**src/rtl/exec_decode_unit.sv**
```systemverilog
// Decode / ALU / next-PC stage for the single-cycle RV32 subset core.
// Everything is computed combinationally from the current inputs and
// captured into output registers on an enabled clock edge, so all outputs
// appear one clock after the inputs that produced them.
module exec_decode_unit #(
  parameter int XLEN = 32
) (
  input  logic            clk,
  input  logic            rstn,
  input  logic            en,
  input  logic [XLEN-1:0] instr,
  input  logic [XLEN-1:0] pc,
  input  logic [XLEN-1:0] rs1_data,
  input  logic [XLEN-1:0] rs2_data,
  input  logic [XLEN-1:0] imm,
  output logic            branch,
  output logic            mem_read,
  output logic            memto_reg,
  output logic            mem_write,
  output logic            alu_src,
  output logic            reg_write,
  output logic [1:0]      alu_op,
  output logic            cmp_func,
  output logic [XLEN-1:0] alu_result,
  output logic            zero,
  output logic            lt,
  output logic [XLEN-1:0] pc_plus4,
  output logic [XLEN-1:0] branch_target,
  output logic            take_branch,
  output logic [XLEN-1:0] next_pc
);

  // Opcodes and ALU operation encodings
  localparam logic [6:0] OP_R      = 7'b0110011;
  localparam logic [6:0] OP_ADDI   = 7'b0010011;
  localparam logic [6:0] OP_LW     = 7'b0000011;
  localparam logic [6:0] OP_SW     = 7'b0100011;
  localparam logic [6:0] OP_BRANCH = 7'b1100011;
  localparam logic [1:0] ALU_ADD   = 2'b00;
  localparam logic [1:0] ALU_SUB   = 2'b01;
  localparam logic [1:0] ALU_AND   = 2'b10;
  localparam logic [1:0] ALU_OR    = 2'b11;

  // Instruction fields
  logic [6:0] opcode;
  logic [2:0] funct3;
  logic [6:0] funct7;

  assign opcode = instr[6:0];
  assign funct3 = instr[14:12];
  assign funct7 = instr[31:25];

  // Combinational decode results (next-state of the output registers)
  logic            branch_d, mem_read_d, memto_reg_d, mem_write_d;
  logic            alu_src_d, reg_write_d, cmp_func_d;
  logic [1:0]      alu_op_d;
  logic [XLEN-1:0] op_b;
  logic [XLEN-1:0] alu_result_d;
  logic            zero_d, lt_d;
  logic [XLEN-1:0] pc_plus4_d, branch_target_d, next_pc_d;
  logic            take_branch_d;

  // Output registers
  logic            branch_q, mem_read_q, memto_reg_q, mem_write_q;
  logic            alu_src_q, reg_write_q, cmp_func_q;
  logic [1:0]      alu_op_q;
  logic [XLEN-1:0] alu_result_q;
  logic            zero_q, lt_q;
  logic [XLEN-1:0] pc_plus4_q, branch_target_q, next_pc_q;
  logic            take_branch_q;

  // Main decoder: opcode -> datapath controls; unknown opcodes are all-zero
  always_comb begin
    branch_d    = 1'b0;
    mem_read_d  = 1'b0;
    memto_reg_d = 1'b0;
    mem_write_d = 1'b0;
    alu_src_d   = 1'b0;
    reg_write_d = 1'b0;
    alu_op_d    = ALU_ADD;
    cmp_func_d  = 1'b0;
    unique case (opcode)
      OP_R: begin
        reg_write_d = 1'b1;
        // Only funct7 distinguishes SUB; funct3 is not decoded for R-type
        alu_op_d    = (funct7 == 7'b0100000) ? ALU_SUB : ALU_ADD;
      end
      OP_ADDI: begin
        reg_write_d = 1'b1;
        alu_src_d   = 1'b1;
      end
      OP_LW: begin
        mem_read_d  = 1'b1;
        memto_reg_d = 1'b1;
        reg_write_d = 1'b1;
        alu_src_d   = 1'b1;
      end
      OP_SW: begin
        mem_write_d = 1'b1;
        alu_src_d   = 1'b1;
      end
      OP_BRANCH: begin
        branch_d   = 1'b1;
        alu_op_d   = ALU_SUB;
        // blt compares with lt; every other funct3 is treated as beq
        cmp_func_d = (funct3 == 3'b100);
      end
      default: ;
    endcase
  end

  // ALU: operand select, operation, zero flag and signed compare
  always_comb begin
    op_b = alu_src_d ? imm : rs2_data;
    unique case (alu_op_d)
      ALU_ADD: alu_result_d = rs1_data + op_b;
      ALU_SUB: alu_result_d = rs1_data - op_b;
      ALU_AND: alu_result_d = rs1_data & op_b;
      ALU_OR:  alu_result_d = rs1_data | op_b;
      default: alu_result_d = '0;
    endcase
    zero_d = (alu_result_d == '0);
    // Signed compare is independent of the selected ALU operation
    lt_d   = ($signed(rs1_data) < $signed(op_b));
  end

  // Next-PC: imm holds offset>>1, so the top bit is dropped by the shift
  always_comb begin
    pc_plus4_d      = pc + XLEN'(4);
    branch_target_d = pc + {imm[XLEN-2:0], 1'b0};
    take_branch_d   = branch_d & (cmp_func_d ? lt_d : zero_d);
    next_pc_d       = take_branch_d ? branch_target_d : pc_plus4_d;
  end

  // Output registers: async clear, capture only when enabled
  always_ff @(posedge clk or negedge rstn) begin
    if (!rstn) begin
      branch_q        <= 1'b0;
      mem_read_q      <= 1'b0;
      memto_reg_q     <= 1'b0;
      mem_write_q     <= 1'b0;
      alu_src_q       <= 1'b0;
      reg_write_q     <= 1'b0;
      alu_op_q        <= 2'b00;
      cmp_func_q      <= 1'b0;
      alu_result_q    <= '0;
      zero_q          <= 1'b0;
      lt_q            <= 1'b0;
      pc_plus4_q      <= '0;
      branch_target_q <= '0;
      take_branch_q   <= 1'b0;
      next_pc_q       <= '0;
    end else if (en) begin
      branch_q        <= branch_d;
      mem_read_q      <= mem_read_d;
      memto_reg_q     <= memto_reg_d;
      mem_write_q     <= mem_write_d;
      alu_src_q       <= alu_src_d;
      reg_write_q     <= reg_write_d;
      alu_op_q        <= alu_op_d;
      cmp_func_q      <= cmp_func_d;
      alu_result_q    <= alu_result_d;
      zero_q          <= zero_d;
      lt_q            <= lt_d;
      pc_plus4_q      <= pc_plus4_d;
      branch_target_q <= branch_target_d;
      take_branch_q   <= take_branch_d;
      next_pc_q       <= next_pc_d;
    end
  end

  assign branch        = branch_q;
  assign mem_read      = mem_read_q;
  assign memto_reg     = memto_reg_q;
  assign mem_write     = mem_write_q;
  assign alu_src       = alu_src_q;
  assign reg_write     = reg_write_q;
  assign alu_op        = alu_op_q;
  assign cmp_func      = cmp_func_q;
  assign alu_result    = alu_result_q;
  assign zero          = zero_q;
  assign lt            = lt_q;
  assign pc_plus4      = pc_plus4_q;
  assign branch_target = branch_target_q;
  assign take_branch   = take_branch_q;
  assign next_pc       = next_pc_q;

endmodule

```
**config.mk**
```make
export PLATFORM = ihp-sg13g2
export DESIGN_NAME = exec_decode_unit
export DESIGN_NICKNAME = d
export VERILOG_FILES = /design/src/rtl/exec_decode_unit.sv
export SDC_FILE = /design/constraint.sdc
export NUM_CORES = 1
export LEC_CHECK = 0
export BUFFER_PORTS_ARGS = -buffer_cell sg13g2_buf_2
export CAP_MARGIN = 20
export CORE_ASPECT_RATIO = 1.4
export CORE_MARGIN = 30
export CORE_UTILIZATION = 58
export DETAILED_ROUTE_END_ITERATION = 8
export PLACE_DENSITY = 0.93
export RECOVER_POWER = 50
export SLEW_MARGIN = 20
export SYNTH_ARGS = -nofsm -noshare
export SYNTH_HDL_FRONTEND = slang
export SYNTH_SLANG_ARGS = --single-unit
```
**constraint.sdc**
```tcl
create_clock -name clk -period 5.5 [get_ports clk]
set_clock_uncertainty 0.2 [all_clocks]
set_input_delay 0.825 -clock clk [delete_from_list [all_inputs] [get_ports clk]]
set_output_delay 0.825 -clock clk [all_outputs]
set_load 0.05 [all_outputs]
```
# Word level (Yosys, flattened, before mapping)
# Index checks and enable logic that the tools add are counted.
word_totals:
  ff_bits: 139
  inputBits: 163
  out_inout_bits: 140
  word_cells: 48
classes:
  add_sub_neg: 4
  magnitude_cmp: 1
  eq_ne: 10
  n_mux: 12
  bitwise_logic: 3
  reduce_logical: 4
ops:
  columns: ["operator", "n"]
  rows:
  - ["one-hot mux 32 bit (4 select lines)", 1]
  - ["adder 32 bit", 2]
  - ["two-way mux 32 bit", 2]
  - ["adder 32 x 3 -> 32 bit, second input constant", 1]
  - ["bitwise AND 32 bit", 1]
  - ["logical NOT 32 bit", 1]
  - ["< comparator 32 bit", 1]
  - ["bitwise OR 32 bit", 1]
  - ["subtractor 32 bit", 1]
  - ["== test 7 x 6 -> 1 bit, second input constant", 3]
  - ["two-way mux 1 bit", 8]
  - ["== test 7 x 2 -> 1 bit, second input constant", 1]
  - ["== test 7 x 5 -> 1 bit, second input constant", 1]
  - ["== test 7 bit, second input constant", 1]
  - ["OR reduction 3 bit", 2]
  - ["== test 2 bit, second input constant", 2]
  - ["== test 3 bit, second input constant", 1]
  - ["== test 2 x 1 -> 1 bit, second input constant", 1]
  - ["logical NOT 2 bit", 1]
  - ["one-hot mux 1 bit (2 select lines)", 1]
  - ["bitwise AND 1 bit", 1]

# Logic depth before layout (Yosys ltp)
# Gate-level depths: netlist of the first run.
depth:
  ltp_word: 10
  depth_mapped: 31
  mapped_depth_nobuf: 19

# Least setup slack after synthesis of the first run
# OpenSTA, ideal clock, no wires.
synth_path:
  path_kind: "input port to flip-flop"
  start: "input port instr[4]"
  end: "register next_pc_q[16] (netlist: next_pc[16])"
  setup_time_ns: 0.123
  arrival_time_ns: 3.985
  required_ns: 5.177
  setup_slack_ns: 1.192
  stages: 29
  path_buffers: 10
  path_cell_list: "buf_8 a21oi_2 nand4_1 buf_4 buf_16 buf_16 mux2_1 buf_4 xnor2_1 nor4_2 nor2b_1 nand3_1 buf_8 a21o_2 buf_8 nor3_1 nor4_2 nor4_2 nand4_1 nor4_2 nand4_1 nor4_2 and4_1 buf_8 a22oi_1 buf_8 buf_16 mux2_1 mux2_1"
synth_between:
  elab_chain_len: 10
  elab_cells_between_ends: 25
  cone_classes: "add/sub: 2; order compare: 1; eq/ne: 8; mux: 8; bitwise: 3; reduce/logical: 3"
synth_rtl:
  columns: ["item", "line", "rtl"]
  rows:
  - ["from (decl)", "11", "input logic [XLEN-1:0] instr,"]
  - ["== test 7 x 2 -> 1 bit (tied with other cells)", "82", "unique case (opcode)"]
  - ["OR reduction 3 bit (no source line)", null, null]
  - ["two-way mux 1 bit", "82", null]
  - ["two-way mux 32 bit", "114", "op_b = alu_src_d ? imm : rs2_data;"]
  - ["subtractor 32 bit (tied with other cells)", "117", "ALU_SUB: alu_result_d = rs1_data - op_b;"]
  - ["one-hot mux 32 bit (4 select lines)", "115", "unique case (alu_op_d)"]
  - ["logical NOT 32 bit", "122", "zero_d = (alu_result_d == '0);"]
  - ["two-way mux 1 bit", "131", "take_branch_d = branch_d & (cmp_func_d ? lt_d : zero_d);"]
  - ["bitwise AND 1 bit *", "131", null]
  - ["two-way mux 32 bit *", "132", "next_pc_d = take_branch_d ? branch_target_d : pc_plus4_d;"]
  - ["to (signal assigned)", "168", "next_pc_q <= next_pc_d;"]
  - ["to (decl)", "69", "logic [XLEN-1:0] pc_plus4_q, branch_target_q, next_pc_q;"]
# Every way passes the cells marked *; elsewhere a longest branch is shown, timed or not.
# A chain may end at the register's enable or synchronous reset.

# Final worst setup path of the first run
layout_path:
  start: "input port instr[4]"
  end: "register next_pc_q[29] (netlist: next_pc[29])"
# Same word-level chain as after synthesis.

==> results.toml, run 1 <==
[outcome]
status = "finished with violations"
violations = "max-fanout violations"

[yosys]
yosysTopAreaCellShare_pct = 28.6
synth-seq-area-share_pct = 28.6
synthesis.area_sq_um = 23300
yosysWarnings = 1
ys_seq_elements = 136
synth_top_area_cell = "dfrbpq_1"
syn_nets = 1888
synth_cell_type_count = 38
avgSynthCellArea_sq_um = 13.5
synth_top_flop_cell = "dfrbpq_1"
netlist_instances = 1725
synth_area_leaders = "dfrbpq_1 29%, mux2_1 9.7%, xnor2_1 7.0%, o21ai_1 5.6%, nand2_1 4.8%"

[final_layout]
final_cell_mix = "224 x buf_1, 186 x buf_2, 154 x nand2_1"
drive_above_1_share_pct = 13.3
fin_nets = 2133
final_common_cell = "buf_1"
fin_util_pct = 65.8
area_growth_pct = 11.9
stdcell_area_sq_um = 26100
fillers = 1971
antenna_cells = 0

[hold_path]
holdPathEnd = "alu_result[15]$_DFFE_PN0P_"
whs_path_depth = 2
min_path_type = "flop to flop"
hp-start = "alu_result[15]$_DFFE_PN0P_"

[place]
place_area_sq_um = 24700
io_buffers = 286
dp_hpwl_mm = 53.1
place.gp.congestion = 0.572

[worst_setup_path]
crit_buf_inv = 5
cp_max_fo = 8
worstPathCellList = "buf_2, a21oi_2, nand4_1, buf_2, mux2_1, a221oi_1, o21ai_1, a21o_2, o21ai_1, a21o_1, a21o_1, nor4_2, nor4_2, nand4_1, nor4_2, nand4_1, nor4_2, and4_1, a22oi_1, buf_4, buf_1, buf_1, o21ai_1, nand4_1"
slowest_delay_ns = 0.41
rr_worst_depth = 3
required_ns = 5.54
reg2reg_setup_slack_ns = 4.72
r2r_start = "next_pc[30]$_DFFE_PN0P_"
slowest_stage = "nand4_1"
r2r-end = "next_pc[30]$_DFFE_PN0P_"
endpoint_kind = "flop"
start_kind = "primary input"
cpLargestDelayFamily = "simple AND/OR/NAND/NOR gates"
crit_type = "primary input to flop"
arrival_ns = 5.09

[detailed_routing]
metal2_length_mm = 33.0
wl_metal4_mm = 7.17
routed_via_density = 7.06
drt_pass1_iterations = 5
drc_errors = 0
first_iter_violations = 1158
vias = 13958
wl_metal3_mm = 26.0
wl_per_cell_um = 33.5
ant_nets = 0
routed.top_layer = "Metal5"
routed_wl_mm = 66.2

[floorplan]
tap_cells = 0
fp.dieW_um = 229
core_sq_um = 39600
ios = 303
floorplan.die.height_um = 297
rows = 62
die_area_sq_um = 68200
initial_core_util_pct = 58.9

[timing]
worst_slew_pin_slew_ns = 0.455
finalCriticalPeriod_ns = 5.04
max_freq_ghz = 0.198
timing.final.crit_share_pct = 91.7
maxSlewViolCount = 0
slew_headroom_pct = 81.8
drv_fanout = 1
final.setup.tns_ns = 0
setup_viol = 0
hold_viol = 0
rsz0062_at_grt = "no"

[global_routing]
grt_use_total_pct = 12.5
grt_pass1_wl_mm = 96.9
grt_max_degree = 17
antenna_found_initial = 0
overflow = 0
grt_pass1_vias = 12868

[clock_network]
clockRootBuffer = "buf_8"
cts_setup_buffers = 0
cts_buffer_depth = 3
cts_made_buffers = 49
clk_pin_slew_ns = 0.03
cts_tree = "done"
post_cts_resized = 0
ctsHoldBuffers = 0
numClockSinks = 136
htreeDepth = 5
insertion_delay_ns = 0.39

[power]
p_per_area_nw_per_um2 = 146
ir_drop_mv = 5.22
leakagePower_nw = 1020

[flow_run]
max_cap_viol_count = 0
cell type report:
type	count	area [sq um]	share of cell area [%]
tie cells	1	7.26	0.0278
clock inverters	8	43.5	0.167
repair buffers	414	3370	12.9
flip-flops and latches	136	6660	25.6
inverters	76	414	1.59
clock buffers	49	1500	5.77
multi-input cells	1292	14100	54.0
cell usage after synthesis (12+ instances only):
cell	n
nand2_1	154
buf_1	149
o21ai_1	143
dfrbpq_1	136
nor2_1	136
mux2_1	125
a21oi_1	115
xnor2_1	112
inv_1	76
nand3_1	66
and2_1	56
a21o_1	46
a221oi_1	39
buf_2	37
nor3_1	36
a22oi_1	34
xor2_1	33
nand4_1	25
or2_1	24
nor4_1	23
nor2b_1	22
nand2b_1	21
and3_1	19
buf_4	18
or3_1	15
buf_8	12
worst max-delay path by stage:
stage | cells past startpoint | end | startpoint | slack, ns
floorplan | 29 | next_pc[16]$_DFFE_PN0P_ | instr[4] | 1.19
global placement | 24 | next_pc[30]$_DFFE_PN0P_ | instr[6] | 0.30
detailed placement | 26 | next_pc[30]$_DFFE_PN0P_ | instr[4] | 0.23
CTS | 26 | next_pc[29]$_DFFE_PN0P_ | instr[4] | 0.56
global route | 25 | next_pc[1]$_DFFE_PN0P_ | instr[4] | 0.26
finish | 24 | next_pc[29]$_DFFE_PN0P_ | instr[4] | 0.46
cells by family (layout without fill, tap and decap cells):
| kind of cell | after synthesis | in the layout | share of synthesized area [%] |
|---|---|---|---|
| muxes | 127 | 127 | 9.90 |
| and+or+nand+nor | 633 | 633 | 24.3 |
| DFF | 136 | 136 | 28.6 |
| xor gates and xnor gates | 145 | 145 | 9.03 |
| AOI/OAI and AO/OA | 387 | 387 | 17.2 |
| buffers and inverters | 296 | 547 | 11.0 |
| other | 1 | 1 | 0.0311 |
through the flow:
step | setup slack (ns) | hold slack (ns) | std cells | power (mW)
after global placement | 0.303 | 0.0792 | 1919 | 2.54
after floorplan | 1.19 | 0.216 | 1725 | 2.28
after detailed placement | 0.228 | 0.0814 | 1919 | 2.58
after global routing | 0.257 | 0.108 | 1976 | 3.95
after CTS | 0.560 | 0.0909 | 1976 | 3.84
final | 0.456 | 0.0912 | 1976 | 3.82
worst reg2reg max path, delay by kind of cell (launching register included):
kind	cells	stage delay, ns
DFF	1	0.17
and+or+nand+nor	1	0.08
AOI/OAI and AO/OA	2	0.22
routing by layer:
layer   up-vias  global-route usage (%)
Metal1     6472                       -
Metal2     6484                    33.0
Metal4        9                    1.76
Metal5        -                       0
Metal3      993                    17.0
report_power, final:
part           switching [mW]  total, mW  internal [mW]
clock network           0.392       1.26          0.867
logic                   0.677      0.989          0.312
registers              0.0572       1.57           1.51
Note: power is estimated with default switching activity, not from simulation.
==> inputs of run 2 (changes only) <==
Settings changed: CORE_UTILIZATION 58 to 59, CTS_BUF_LIST set to sg13g2_buf_4, PLACE_DENSITY 0.93 to 0.94, SKIP_CTS_REPAIR_TIMING set to 1.
==> run 2 against run 1 <==
The run still ends with max-fanout violations unresolved. Largest cell class unchanged. Global-route usage fell by 0.54 points. Worst hold slack improved by 0.00066 ns. Routed wire length fell by 5.6%. Die area fell by 1.3%.
==> results.toml, run 2 (synthesized netlist as in run 1, its figures left out) <==
[outcome]
status = "finished with violations"
violations = "max-fanout violations"

[worst_setup_path]
cp_max_fo = 8
crit_type = "primary input to flop"
endpoint_kind = "flop"
start_kind = "primary input"
arrival_ns = 5.17
crit_buf_inv = 7
cpLargestDelayFamily = "simple AND/OR/NAND/NOR gates"
required_ns = 5.55
slowest_delay_ns = 0.44
slowest_stage = "nand4_1"
crit_top_cell = "nand4_1"

[clock_network]
clk_pin_slew_ns = 0.04
cts_tree = "done"
cts_made_buffers = 49
cts_buffer_depth = 3
numClockSinks = 136
htreeDepth = 5
clockRootBuffer = "buf_4"
insertion_delay_ns = 0.40

[timing]
hold_viol = 0
finalCriticalPeriod_ns = 5.12
worst_slew_pin_slew_ns = 0.441
slew_headroom_pct = 82.4
timing.final.crit_share_pct = 93.0
final.setup.tns_ns = 0
max_freq_ghz = 0.195
rsz0062_at_grt = "no"
drv_fanout = 1
maxSlewViolCount = 0
setup_viol = 0

[detailed_routing]
routed_via_density = 6.93
drt_pass1_iterations = 5
routed_wl_mm = 62.5
wl_per_cell_um = 31.5
vias = 13725
ant_nets = 0
drc_errors = 0
first_iter_violations = 1086

[floorplan]
ios = 303
core_sq_um = 39300
die_area_sq_um = 67300
rows = 62
fp.dieW_um = 228
tap_cells = 0
initial_core_util_pct = 59.4
floorplan.die.height_um = 295

[power]
leakagePower_nw = 1010
ir_drop_mv = 2.19
p_per_area_nw_per_um2 = 125

[global_routing]
grt_pass1_vias = 12632
grt_pass1_wl_mm = 91.3
grt_max_degree = 17
overflow = 0
grt_use_total_pct = 12.0
antenna_found_initial = 0

[place]
place.gp.congestion = 0.568
placedCellCount = 1924
dp_hpwl_mm = 52.0
io_buffers = 286

[final_layout]
fillers = 2023
fin_nets = 2138
area_growth_pct = 8.80
final_common_cell = "buf_1"
stdcell_count = 1981
drive_above_1_share_pct = 14.1
antenna_cells = 0
fin_util_pct = 64.6
final_cell_mix = "213 x buf_1, 202 x buf_2, 154 x nand2_1"

[hold_path]
min_path_type = "flop to flop"

[flow_run]
max_cap_viol_count = 0
==> run 2: cell types whose count changed in the layout (fill, tap and decap cells not counted) <==
cell	previous run	this run
buf_2	186	202
buf_8	33	1
buf_4	4	52
buf_1	224	213
a21oi_1	116	115
buf_16	16	0
a21oi_2	6	7
==> run 2: path summary, 6_finish.rpt <==
kind	from	endpoint	slack (ns)	depth (start not counted)
max in group asynchronous	rstn	alu_result[10]$_DFFE_PN0P_	3.38	6
setup reg to reg	next_pc[31]$_DFFE_PN0P_	next_pc[31]$_DFFE_PN0P_	4.73	2
min in group asynchronous	rstn	next_pc[28]$_DFFE_PN0P_	0.53	1
hold reg to reg	branch_target[9]$_DFFE_PN0P_	branch_target[9]$_DFFE_PN0P_	0.09	2
hold / removal	branch_target[9]$_DFFE_PN0P_	branch_target[9]$_DFFE_PN0P_	0.09	2
setup / recovery	instr[2]	next_pc[3]$_DFFE_PN0P_	0.38	26
==> run 2: final cells by class <==
cell class	count	area, sq um	share of cell area, %
multi-input cells	1292	14100	55.5
flip-flops and latches	136	6660	26.3
repair buffers	419	3450	13.6
clock buffers	49	711	2.81
inverters	76	414	1.63
clock inverters	8	43.5	0.172
tie cells	1	7.26	0.0286
==> run 2: report_power, final <==
| group | internal, mW | total [mW] | switching, mW |
|---|---|---|---|
| Clock | 0.329 | 0.618 | 0.288 |
| Combinational | 0.316 | 0.982 | 0.666 |
| Sequential | 1.51 | 1.56 | 0.0536 |
| Total | 2.15 | 3.16 | 1.01 |
==> run 2: layer usage <==
| metal | routed length [um] | up-vias | GRT usage (%) |
|---|---|---|---|
| Metal5 | 44 | - | 0 |
| Metal4 | 6650 | 6 | 1.48 |
| Metal3 | 25200 | 882 | 16.7 |
| Metal2 | 30600 | 6356 | 31.5 |
| Metal1 | - | 6481 | - |
==> run 2: worst register-to-register path, stage delays in order, from the launching register on <==
cell,delay (ns)
dfrbpq_1,0.18
nor2b_1,0.07
or4_1,0.21
==> run 2: metrics by stage <==
stage | hold slack (ns) | setup WS [ns] | area (sq um) | power, mW
after CTS | 0.0953 | 0.532 | 25500 | 3.18
after floorplan | 0.216 | 1.19 | 23300 | 2.28
final | 0.0918 | 0.383 | 25400 | 3.16
after global routing | 0.106 | 0.157 | 25400 | 3.28
after detailed placement | 0.0816 | 0.115 | 24800 | 2.57
after global placement | 0.0770 | 0.250 | 24800 | 2.54
